[config.mk]
export PLATFORM = ihp-sg13g2
export DESIGN_NAME = tick_gen_multi
export DESIGN_NICKNAME = d
export VERILOG_FILES = /design/src/rtl/tick_gen_multi.sv
export SDC_FILE = /design/constraint.sdc
export NUM_CORES = 1
export LEC_CHECK = 0
export BUFFER_PORTS_ARGS = -buffer_cell sg13g2_buf_1
export CAP_MARGIN = 25
export CORE_MARGIN = 20
export CORE_UTILIZATION = 59
export DETAILED_ROUTE_END_ITERATION = 16
export PLACE_DENSITY_LB_ADDON = 0.1
export SYNTH_ARGS = -nofsm -noshare
export SYNTH_HDL_FRONTEND = slang
export SYNTH_SLANG_ARGS = --single-unit
[constraint.sdc]
create_clock -name clk -period 1.7 [get_ports clk]
set_clock_uncertainty 0.1 [all_clocks]
set_input_delay 0.255 -clock clk [delete_from_list [all_inputs] [get_ports clk]]
set_output_delay 0.255 -clock clk [all_outputs]
set_load 0.1 [all_outputs]
[src/rtl/tick_gen_multi.sv]
// tick_gen_multi: per-channel programmable clock-enable divider with a one-cycle tick and an alive flag.
// Define TICKGEN_RUNTIME_CFG_EN to enable runtime period writes (shadow/active periods, cfg_err).
module tick_gen_multi #(
  parameter int          CHANNELS    = 2,
  parameter int          SEL_WIDTH   = 1,
  parameter int          CNT_WIDTH   = 32,
  parameter int unsigned DEFAULT_MAX = 32'd50000000
) (
  input  logic                 clk,
  input  logic                 reset,
  input  logic [CHANNELS-1:0]  enable,
  input  logic [CHANNELS-1:0]  mode,
  input  logic                 restart,
  input  logic                 cfg_we,
  input  logic [SEL_WIDTH-1:0] cfg_sel,
  input  logic [CNT_WIDTH-1:0] cfg_data,
  output logic [CHANNELS-1:0]  tick,
  output logic [CHANNELS-1:0]  flag,
  output logic                 cfg_err
);
  localparam logic [CNT_WIDTH-1:0] RESET_MAX = CNT_WIDTH'(DEFAULT_MAX);
  localparam logic [CNT_WIDTH-1:0] ONE       = CNT_WIDTH'(1);

`ifdef TICKGEN_RUNTIME_CFG_EN
  localparam logic [SEL_WIDTH:0] SEL_LIMIT = (SEL_WIDTH+1)'(CHANNELS);
  logic cfg_ok;

  assign cfg_ok = (cfg_data != '0) && ({1'b0, cfg_sel} < SEL_LIMIT);

  always_ff @(posedge clk or negedge reset) begin
    if (!reset) cfg_err <= 1'b0;
    else        cfg_err <= cfg_we && !cfg_ok;
  end
`else
  logic unused_cfg;
  assign unused_cfg = ^{cfg_we, cfg_sel, cfg_data};
  assign cfg_err    = 1'b0;
`endif

  for (genvar i = 0; i < CHANNELS; i++) begin : g_ch
    logic [CNT_WIDTH-1:0] cnt;
    logic [CNT_WIDTH-1:0] active_max;
    logic                 tick_q;
    logic                 flag_q;
    logic                 wrap;
    logic                 load_now;

    // A period of 0 or 1 degenerates to a tick every enabled cycle.
    assign wrap = (active_max <= ONE) || (cnt == active_max - ONE);

`ifdef TICKGEN_RUNTIME_CFG_EN
    logic [CNT_WIDTH-1:0] shadow_max;
    logic                 wr_hit;

    assign wr_hit   = cfg_we && cfg_ok && (cfg_sel == SEL_WIDTH'(i));
    // An idle channel takes a new period at once and restarts its phase.
    assign load_now = !restart && !enable[i] && (wr_hit || (shadow_max != active_max));

    always_ff @(posedge clk or negedge reset) begin
      if (!reset) begin
        active_max <= RESET_MAX;
        shadow_max <= RESET_MAX;
      end else begin
        if (wr_hit) shadow_max <= cfg_data;
        if (restart) begin
          if (wr_hit) active_max <= cfg_data;
        end else if (enable[i]) begin
          if (wrap) active_max <= wr_hit ? cfg_data : shadow_max;
        end else begin
          active_max <= wr_hit ? cfg_data : shadow_max;
        end
      end
    end
`else
    assign active_max = RESET_MAX;
    assign load_now   = 1'b0;
`endif

    always_ff @(posedge clk or negedge reset) begin
      if (!reset) begin
        cnt    <= '0;
        tick_q <= 1'b0;
        flag_q <= 1'b0;
      end else if (restart) begin
        cnt    <= '0;
        tick_q <= 1'b0;
        flag_q <= 1'b0;
      end else if (enable[i]) begin
        tick_q <= wrap;
        cnt    <= wrap ? '0 : cnt + ONE;
        if (!mode[i])  flag_q <= 1'b0;
        else if (wrap) flag_q <= ~flag_q;
      end else begin
        tick_q <= 1'b0;
        if (load_now) cnt <= '0;
      end
    end

    assign tick[i] = tick_q;
    assign flag[i] = flag_q;
  end

endmodule
After elaboration in Yosys (flattened, before gate mapping):

Index checks and enable logic that the tools add are counted.

* register bits: 68
* output and inout bits: 5
* word-level logic and storage cells: 36

* bitwise logic cells: 2
* mux-type cells: 18
* reductions and logical operators: 4
* add/subtract/negate cells: 2
* equal/unequal tests: 4

Operator list (count)
* $mux W32: 6
* $add A32 B1 Y32 const B: 2
* $eq A32 B26 Y1 const B: 2
* $mux W1: 12
* $ne A3 B1 Y1 const B: 2
* $reduce_and A2 Y1: 2
* $reduce_bool A2 Y1: 2
* $not A1 Y1: 2

Depth between registers and ports, before layout:

Gate-level depths: netlist (run 1).

* word-level depth: 5
* gate-level depth with buffers: 8
* gate-level depth less buffers: 5

Worst setup path before layout (run 1):

No wires, ideal clock.

* path type: register to register
* from: register g_ch[1].cnt[5]
* to: register g_ch[1].cnt[26]
* arrival: 1.110 ns
* buffers on the path: 3
* slack: 0.366 ns
* cell stages (with the launch flop): 9
* setup time: 0.124 ns
* cell sequence: dfrbpq_1 > nand4_1 > buf_2 > or4_1 > buf_2 > buf_4 > nor4_1 > xnor2_1 > nor2_1

* longest elaborated chain between the ends: 4
* elaborated cells between the ends (all ways): 5
* those cells by class: add/sub: 1; eq/ne: 1; mux: 3

RTL lines
* start, declared: line 41 `logic [CNT_WIDTH-1:0] cnt;`
* start signal, assigned: line 90 `cnt <= wrap ? '0 : cnt + ONE;`
* $add A32 B1 Y32 / $eq A32 B26 Y1 (equally long branches): line 90, 49
* $mux W32 (*): line 90
* $mux W32 (*): line 88 `end else if (enable[i]) begin`
* $mux W32 (*): line 84 `end else if (restart) begin`

Mark *: on every way between the ends. The rest lies on a longest branch, timed or not. The select of a mux whose other input is x is not followed.
A chain may end at the register's enable or synchronous reset.

Worst setup path after layout (run 1):

* from: register g_ch[1].cnt[17]
* to: register g_ch[1].cnt[17]

The elaborated chain is that of the path after synthesis.

==> results.md, run 1 <==
- Buffers & Inverters on Critical Path: 1
- Area grow syn2layout: 8.37%
- Clk Latency, worst-skew pair: between 300 and 400 ps
- Leak: approximately 280 nW
- Synthesized instance count: 468
- Rel. slew slack: between 80% and 90%
- Pwr Density: about 450 mW/mm^2
- Top FF cell, synth: dfrbpq_1
- Mapped Nets: approximately 510
- Sequential-to-total area share from yosys stat: between 40 and 50%
- Post-CTS resize count: 0
- N_taps: 0
- Row Count: 28
- First-pass GRT wire length: between 15000 and 20000 um
- DRC: 0
- Iter 0 DRT Violations: about 130
- DR WL/cell: about 23 um
- Maximum vdd drop: 5110 uV
- Setup_tns: 0 ps
- Pins over their fanout limit: 1
- Largest net degree at the start of global routing: 17
- CTS tree: done
- Max stage delay on crit path: roughly 360 ps
- Diode count: 0
- Sink Count: 68
- H-tree levels: 4
- Final setup margin: 146 ps
- RD Place Congestion: a little under 0.5
- Count of input and output buffers: 10
- Tmin final: approximately 1600 ps
- Min Hold Slack: between 50 and 60 ps
- Gr busiest metal: Metal2
- Worst Setup Path Type: flip-flop to flip-flop
- # IOs: 46
- Area share of the largest cell type after synthesis: roughly 46%
- Worst EP required: 1800 ps
- Post-CTS setup buffers: 0
- Yosys warns: 1
- DR pass1 iterations: 4
- Fmax: 0.643 GHz
- Endpoints failing setup: 0
- Synth cell types: 29
- Top cell type by total area after synthesis: dfrbpq_1
- Pre-CTS setup slack: between 150 and 200 ps
- Slew Limit Fails: 0
- GRT overflow: 0
- Metal2 usage: ~17%
- Via Count: between 3000 and 4000
- Vias in the first global route: approximately 3400
- Cell-by-cell trace of the critical path: and3_1 > nand2_1 > or4_1 > buf_1 > nand4_1 > a22oi_1
- # Max-Cap Violations: 0
- Failing checks: max-fanout violations
- Routed Antenna Nets: 0
- Die Ht: 150 um
- Share of layout cells above drive strength 1: between 5 and 6%
- Post-CTS Hold Buffers: 0
- Die area: about 0.023 mm^2
- Initial Util: roughly 62%
- Commonest cells post-synth: 68 x dfrbpq_1, 48 x nor2_1, 42 x nand3_1
- #FFs+latches synth: between 60 and 70
- Core ar.: 0.0116 mm^2
- Filler cells: 574
- RSZ-0062 raised after global routing: no
- Maximum clock insertion buffer count: 2
- Worst-path fanout max: 8
- Worst Setup Start Kind: flip-flop
- Crit end category: flip-flop
- Die Wd: 150 um
- Metal3 GRT Util: between 10% and 20%
- Synthesized area: a little over 0.007 mm^2
- Hold Vio Cnt, Final: 0
- Metal4 usage: 0%
- Worst-Margin Slew: ~420 ps
- Crit share post-route: about nine tenths
- Crit-path leading delay family: simple AND/OR/NAND/NOR gates
- Initial antenna violation count: 0
- Most frequent cell after synthesis: dfrbpq_1
- Slowest-stage cell, CP: or4_1
- GRT Resource Usage Total: 7.45%
- Via/cell ratio: 6.39
- Post-DP HPWL: approximately 8700 um
- Final net count: between 500 and 600
- Arr. time, crit path: 1660 ps
- Status: finished, violations left
- Clock root cell: buf_4
- Clock-pin slew on the worst setup and hold paths: around 30 ps
- Hold Path Class: input port to flip-flop
- Drt total wl: 11600 um
- Area contributors post-synth: dfrbpq_1 46%, nand3_1 5.3%, nand4_1 5.0%, nor2_1 4.9%, xnor2_1 4.2%
- Total power: between 3 and 4 mW
- Avg Synthesized Cell Area: approximately 15 um^2
- Cts bufs inserted: 17
==> state kept, by name (all words and copies together), names as in the netlist <==
| register | cells |
|---|---|
| g_ch.flag_q | 2 |
| g_ch.tick_q | 2 |
| g_ch.cnt | 64 |
==> power breakdown <==
| group | switching (mW) | total (mW) | internal (mW) |
|---|---|---|---|
| sequential | 0.0124 | 2.20 | 2.18 |
| clock | 0.456 | 1.18 | 0.728 |
| combinational | 0.0754 | 0.112 | 0.0365 |
==> cell families (layout without fill, tap and decap cells) <==
family	count (synthesis)	after routing	share of synthesized area, %
buf+inv	64	109	6.40
compound gates	43	43	5.61
simple gates	253	253	33.6
other cells	1	1	0.101
flops	68	68	46.4
xor+xnor	39	39	7.89
==> worst paths after layout <==
check | from | end | slack (ps) | depth (start not counted)
setup / recovery | g_ch[1].cnt[17] | g_ch[1].cnt[17] | 150 | 6
hold / removal | mode[1] | g_ch[1].flag_q | 50 | 3
setup reg to reg | g_ch[1].cnt[17] | g_ch[1].cnt[17] | 150 | 6
hold reg to reg | g_ch[1].cnt[6] | g_ch[1].cnt[6] | 200 | 2
max in group asynchronous | reset | g_ch[0].cnt[28] | 950 | 3
min in group asynchronous | reset | g_ch[0].cnt[18] | 150 | 1
==> cell type report <==
cell class                 instances  area (um^2)  share of cell area [%]
clock inverter                    12         65.3                   0.840
clock buffer                      17          392                    5.04
multi-input combinational        335         3380                    43.5
timing repair buffer              61          499                    6.41
sequential                        68         3330                    42.8
tie                                1         7.26                  0.0933
inverter                          19          103                    1.33
==> cell usage in the layout, fill, tap and decap left out, types with 3 or more instances in the layout <==
cell / count
nor2b_1: 12
nand3b_1: 5
and3_1: 6
buf_2: 4
dfrbpq_1: 68
or3_1: 6
and4_1: 3
nand3_1: 42
xor2_1: 18
buf_1: 54
nand2b_1: 5
or2_1: 6
o21ai_1: 10
a22oi_1: 4
inv_1: 31
buf_8: 19
nor4_2: 3
nand4_1: 33
nor2_1: 48
nor4_1: 22
xnor2_1: 21
nand2_1: 29
a21oi_1: 28
and2_1: 17
nor3_1: 8
or4_1: 7
==> metal layers <==
layer	vias to the layer above	routed length (um)
Metal5	-	0
Metal4	0	281
Metal3	68	5510
Metal2	1464	5840
Metal1	1747	-
==> metrics by stage <==
step,instances,util (%),cell area [um^2]
3_5_place_dp,484,62.9,7320
5_1_grt,513,66.9,7780
2_1_floorplan,468,-,7180
3_3_place_gp,484,62.9,7320
6_report,513,66.9,7780
4_1_cts,513,66.9,7780
==> worst min-delay path, stage by stage <==
cell and delay [ps]:
buf_1 70, nand4_1 50, nand3_1 60
(Power assumes the default switching activity.)
==> run 2, diff against run 1 <==
--- a/config.mk
+++ b/config.mk
@@ -6,11 +6,11 @@
 export NUM_CORES = 1
 export LEC_CHECK = 0
 export BUFFER_PORTS_ARGS = -buffer_cell sg13g2_buf_1
-export CAP_MARGIN = 25
+export CAP_MARGIN = 20
 export CORE_MARGIN = 20
 export CORE_UTILIZATION = 59
 export DETAILED_ROUTE_END_ITERATION = 16
-export PLACE_DENSITY_LB_ADDON = 0.1
+export PLACE_DENSITY = 0.9
 export SYNTH_ARGS = -nofsm -noshare
 export SYNTH_HDL_FRONTEND = slang
 export SYNTH_SLANG_ARGS = --single-unit
==> run 2 against run 1 <==
The flow still finishes with violations (max-fanout violations). Via count rose by 8.7%. First-iteration DRC count increased by 93%. Worst setup slack gained 8.1 ps. Design area about the same. Global-route usage rose by 0.33 points. Count of clock-buffer cells in the layout stayed put. Sequential power hardly changed. Cell count increased by 0.97%. Worst hold slack got worse by 16 ps. Die area unchanged. Clock power is essentially flat. Combinational power barely moved. Largest cell class unchanged.
==> results.md, run 2 (same netlist as run 1, synthesis figures left out) <==
- Max stage delay on crit path: roughly 360 ps
- Leak: 282 nW
- First-pass GRT wire length: a little over 20000 um
- RD Place Congestion: roughly 0.48
- # IOs: 46
- Hold path startpoint: mode[0]
- Worst-path fanout max: 8
- Arr. time, crit path: between 1500 and 2000 ps
- Min Hold Slack: 34.4 ps
- Row Count: 28
- Final net count: about 550
- GRT Resource Usage Total: 7.77%
- Cell mode on critical path: a21oi_1
- Failing checks: max-fanout violations
- Slowest-stage cell, CP: or4_1
- Diode count: 0
- Routed Antenna Nets: 0
- Largest net degree at the start of global routing: 17
- H-tree levels: 4
- Most frequent cells in the layout: 68 x dfrbpq_1, 59 x buf_1, 48 x nor2_1
- Pwr Density: about 450 mW/mm^2
- Power share of the combinational group: 3.1%
- RSZ-0062 raised after global routing: no
- Largest registers: g_ch.cnt x64, g_ch.flag_q x2, g_ch.tick_q x2
- Hold Path Class: input port to flip-flop
- Initial Util: between 60% and 70%
- Fmax: 0.647 GHz
- Clock root cell: buf_4
- Area grow syn2layout: 8.44%
- Clock-pin slew on the worst setup and hold paths: roughly 30 ps
- Crit-path leading delay family: simple AND/OR/NAND/NOR gates
- # Max-Cap Violations: 0
- Rel. slew slack: between 80 and 90%
- Post-CTS resize count: 0
- Iter 0 DRT Violations: about 250
- Maximum clock insertion buffer count: 2
- Cell-by-cell trace of the critical path: nand3_1 > or4_1 > buf_1 > nor4_1 > a21oi_1 > a21oi_1
- Switch Pwr: 0.561 mW
- Dpl cells: between 400 and 500
- CTS tree: done
- Final setup margin: 154 ps
- Reg2reg start: g_ch[1].cnt[1]
- Final cell count without fillers: around 520
- N_taps: 0
- Count of input and output buffers: 10
- Fin util: approximately two thirds
- Internal power: 2.95 mW
- Sw frac: between 15 and 20%
- DR pass1 iterations: 4
- Vias in the first global route: approximately 3500
- Crit end category: flip-flop
- Clk Latency, worst-skew pair: 340 ps
- Setup_tns: 0 ps
- Status: finished, violations left
- GRT overflow: 0
- Worst-Margin Slew: roughly 420 ps
- Fin area: ~0.0078 mm^2
- Worst Setup Path Type: flip-flop to flip-flop
- Crit share post-route: about nine tenths
- Die area: 0.0226 mm^2
- Largest register FFs: 64
- Tmin final: around 1500 ps
- Most common cell after layout, fill and taps aside: dfrbpq_1
- Biggest register: g_ch.cnt
- Share of layout cells above drive strength 1: between 5 and 6%
- Drt total wl: 12100 um
- Reg power frac: a little over three fifths
- CP startpoint: g_ch[1].cnt[1]
- Endpoints failing setup: 0
- Slew Limit Fails: 0
- Hold Vio Cnt, Final: 0
- Worst Setup Start Kind: flip-flop
- Pins over their fanout limit: 1
- Cts bufs inserted: 17
- Maximum vdd drop: around 5400 uV
- Via Count: ~3600
- Total power: 3.51 mW
- Worst EP required: ~1800 ps
- DRC: 0
- Sink Count: 68
- DR WL/cell: between 20 and 25 um
- Pre-CTS setup slack: roughly 130 ps
- Placed inst area: between 0.007 and 0.008 mm^2
- Clock power frac: about a third
- Core ar.: between 0.01 and 0.015 mm^2
- Die Wd: around 150 um
- Die Ht: 150 um
- Buffers & Inverters on Critical Path: 1
- Via/cell ratio: 6.88
- Post-DP HPWL: slightly below 9000 um
- Initial antenna violation count: 0
-- run 2: cell count changes in the layout (fill, tap and decap cells not counted), sizes merged --
cell         delta
buf             +4
dlygate4sd3     +1
-- run 2: worst register-to-register path, stage delays in order, from the launching register on --
cell and delay, ps:
dfrbpq_1 220, nand3_1 180, or4_1 360, buf_1 170
nor4_1 190, a21oi_1 120, a21oi_1 80
-- run 2: what timing repair did --
item,CTS,global route
hold buffers,0,1
endpoints found under the setup margin,0,15
setup buffers,0,3
hold endpoints to repair,0,1
-- run 2: path summary, 6_finish.rpt --
kind	slack [ps]	cells after the start	end
worst max-delay path	150	6	g_ch[1].cnt[19]
worst min-delay path	30	3	g_ch[0].flag_q
worst min register to register	190	2	g_ch[1].cnt[6]
max in group asynchronous	910	3	g_ch[1].cnt[5]
min in group asynchronous	130	1	g_ch[0].cnt[20]
worst max register to register	150	6	g_ch[1].cnt[19]
-- run 2: area by class of cell --
cell class                      instances  area (um^2)
Fill cell                             543         3850
Multi-Input combinational cell        335         3380
Sequential cell                        68         3330
Timing Repair Buffer                   66          504
Clock buffer                           17          392
Inverter                               19          103
Clock inverter                         12         65.3
Tie cell                                1         7.26
-- run 2: power groups by stage --
| stage | Sequential, mW | Combinational [mW] | Clock (mW) |
|---|---|---|---|
| 2_1_floorplan | 2.22 | 0.0560 | 0 |
| 3_3_place_gp | 2.22 | 0.101 | 0 |
| 3_5_place_dp | 2.22 | 0.106 | 0 |
| 4_1_cts | 2.19 | 0.107 | 1.22 |
| 5_1_grt | 2.19 | 0.120 | 1.29 |
| 6_report | 2.19 | 0.109 | 1.20 |
-- run 2: per-layer routing --
layer	share of wire [%]	wire (um)	global-route usage (%)	vias up
Metal1	-	-	-	1761
Metal4	6.5	785	0.457	5
Metal2	53	6370	20.3	1637
Metal5	0.19	23	0	-
Metal3	41	4930	11.4	162
==> run 3, diff against run 2 <==
--- a/config.mk
+++ b/config.mk
@@ -5,10 +5,11 @@
 export SDC_FILE = /design/constraint.sdc
 export NUM_CORES = 1
 export LEC_CHECK = 0
+export ABC_AREA = 1
 export BUFFER_PORTS_ARGS = -buffer_cell sg13g2_buf_1
 export CAP_MARGIN = 20
 export CORE_MARGIN = 20
-export CORE_UTILIZATION = 59
+export CORE_UTILIZATION = 58
 export DETAILED_ROUTE_END_ITERATION = 16
 export PLACE_DENSITY = 0.9
 export SYNTH_ARGS = -nofsm -noshare
==> run 3 against run 2 <==
The flow finishes with violations (max-fanout violations, negative setup slack). Total power increased by 1.1%. Synthesized cell count decreased by 5.6%. Die area decreased by 6.6%. Critical path depth increased by 5.
==> results.md, run 3 <==
- Status: finished, violations left
- Failing checks: max-fanout violations, negative setup slack
- Initial antenna violation count: 0
- Diode count: 0
- Tmin final: ~1800 ps
- Row Count: 27
- Via Count: 3209
- Area contributors post-synth: dfrbpq_1 52%, nor2_1 6.7%, nor3_1 5.9%, inv_1 5.8%, nand2_1 5.8%
- Routed Antenna Nets: 0
- DRC: 0
- Slew Limit Fails: 0
- Post-DP HPWL: between 8000 and 9000 um
- H-tree levels: 4
- Fmax: about 0.56 GHz
- Rel. slew slack: between 80% and 90%
- Clock root cell: buf_4
- Fin util: between 60% and 70%
- Initial Util: about three fifths
- GRT Resource Usage Total: approximately 7.2%
- RSZ-0062 raised after global routing: yes
- Hold Path Class: input port to flip-flop
- Hold path startpoint: mode[0]
- Clk Latency, worst-skew pair: roughly 330 ps
- Die area: 0.0211 mm^2
- DR WL/cell: 21.6 um
- Hold Crit Depth: 5
- Worst Setup Path Type: flip-flop to flip-flop
- Final setup margin: -70.8 ps
- Endpoints failing setup: 2
- Most common cell after layout, fill and taps aside: inv_1
- Share of layout cells above drive strength 1: 14.6%
- Slowest-stage cell, CP: dfrbpq_1
- Min Hold Slack: 72.1 ps
- Sequential-to-total area share from yosys stat: 51.8%
- CP startpoint: g_ch[0].cnt[3]
- Worst EP required: around 1800 ps
- Synthesized area: approximately 0.0064 mm^2
- Commonest cells post-synth: 68 x dfrbpq_1, 68 x inv_1, 59 x nor2_1
- Top FF cell, synth: dfrbpq_1
- Leak: roughly 250 nW
- Biggest register: g_ch.cnt
- # IOs: 46
- First-pass GRT wire length: approximately 18000 um
- Setup_tns: -96.1 ps
- Count of input and output buffers: 10
- GRT overflow: 0
- RD Place Congestion: 0.479
- Post-CTS Hold Buffers: 0
- Core ar.: about 0.011 mm^2
- Mapped Nets: 483
- DR pass1 iterations: 4
- WL Metal2: 6110 um
- CTS tree: done
- Placed inst area: ~0.0067 mm^2
- WL Metal3: 4260 um
- Final net count: 550
- Clock-pin slew on the worst setup and hold paths: approximately 30 ps
- Max stage delay on crit path: about 200 ps
- Pwr Density: a little under 500 mW/mm^2
- Die Ht: around 150 um
- Crit end category: flip-flop
- Die Wd: around 150 um
- Top cell type by total area after synthesis: dfrbpq_1
- Largest registers: g_ch.cnt x64, g_ch.flag_q x2, g_ch.tick_q x2
- Maximum clock insertion buffer count: 2
- Reg2Reg Depth: 11
- Hold Vio Cnt, Final: 0
- #FFs+latches synth: 68
- Iter 0 DRT Violations: 257
- Cts bufs inserted: 17
- Worst-path fanout max: 4
- Avg Synthesized Cell Area: 14.5 um^2
- N_taps: 0
- Largest net degree at the start of global routing: 17
- Maximum vdd drop: 4000 uV
- Pins over their fanout limit: 1
- Yosys warns: 1
- WL Metal4: 850 um
- Fin area: roughly 0.0074 mm^2
- Reg2reg start: g_ch[0].cnt[3]
- Most frequent cells in the layout: 77 x inv_1, 56 x dfrbpq_1, 55 x nor2_1
- # Max-Cap Violations: 0
- Vias in the first global route: just over 3000
- Synthesized instance count: around 440
- Arr. time, crit path: 1880 ps
- Cell-by-cell trace of the critical path: nand2_2 > nor2_2 > nand3_1 > nor3_2 > nand4_1 > nor3_2 > nand3_1 > nor3_2 > nand3_1 > nand2b_1 > nor2b_1
- Worst Setup Start Kind: flip-flop
- Area grow syn2layout: 14.4%
- Total power: ~3.5 mW
- Sink Count: 68
- Worst-Margin Slew: about 420 ps
- Via/cell ratio: 6.18
- Synth cell types: 27
- Crit share post-route: 104%
- Largest register FFs: between 60 and 70
- Area share of the largest cell type after synthesis: about half
- Drt total wl: roughly 11000 um
==> run 3: cell count changes after synthesis, moves of 8 or more <==
cell / change
a21oi_1: -8
and2_1: -14
buf_1: -20
buf_2: -12
inv_1: +49
nand2_1: +22
nand3_1: -17
nand4_1: -21
nor2_1: +11
nor3_1: +34
nor4_1: -16
o21ai_1: +19
xnor2_1: -20
xor2_1: -18
==> run 3: critical path: cells and delay by family (launching register included) <==
family | cells | cell delay [ps]
and+or+nand+nor | 11 | 1350
DFF | 1 | 200
==> run 3: area by class of cell <==
| type | count | area (um^2) |
|---|---|---|
| Clock buffer | 17 | 392 |
| Clock inverter | 12 | 65.3 |
| Fill cell | 482 | 3370 |
| Inverter | 68 | 376 |
| Multi-Input combinational cell | 293 | 2700 |
| Sequential cell | 68 | 3350 |
| Tie cell | 1 | 7.26 |
| Timing Repair Buffer | 60 | 464 |
==> run 3: per-stage QoR <==
step	std cells	worst slack, ps
after global routing	519	-170
after floorplan	442	-33.4
after CTS	502	4.49
final	519	-70.8
after global placement	473	108
after detailed placement	473	13.9
==> run 3: kinds of logic (layout without fill, tap and decap cells) <==
kind of cell | Yosys count | after routing | synth area share [%]
AND/OR/NAND/NOR | 234 | 234 | 32.0
buffers and inverters | 80 | 157 | 7.11
flip-flops | 68 | 68 | 51.8
AO/OA/AOI/OAI | 58 | 58 | 8.69
other | 1 | 1 | 0.113
XOR/XNOR | 1 | 1 | 0.226
==> run 3: per-layer routing <==
metal | share of wire (%) | track usage (%)
Metal2 | 54 | 19.5
Metal4 | 7.6 | 0.478
Metal5 | 0.18 | 0
Metal3 | 38 | 10.2
==> run 3: repair_timing <==
item | in CTS | in global routing
gates resized for setup | 0 | 34
setup endpoints to repair | 0 | 18
setup buffers | 0 | 19
==> run 3: path summary, 6_finish.rpt <==
kind | slack, ps | endpoint
setup / recovery | -70 | g_ch[0].cnt[31]
hold / removal | 70 | g_ch[0].flag_q
setup reg to reg | -70 | g_ch[0].cnt[31]
hold reg to reg | 180 | g_ch[0].flag_q
max in group asynchronous | 950 | g_ch[1].cnt[2]
min in group asynchronous | 140 | g_ch[0].cnt[5]
==> run 3: power by group <==
part / total [mW] / switching (mW) / internal [mW]
Combinational: 0.135 / 0.0906 / 0.0442
Clock: 1.17 / 0.445 / 0.729
Sequential: 2.24 / 0.0183 / 2.22
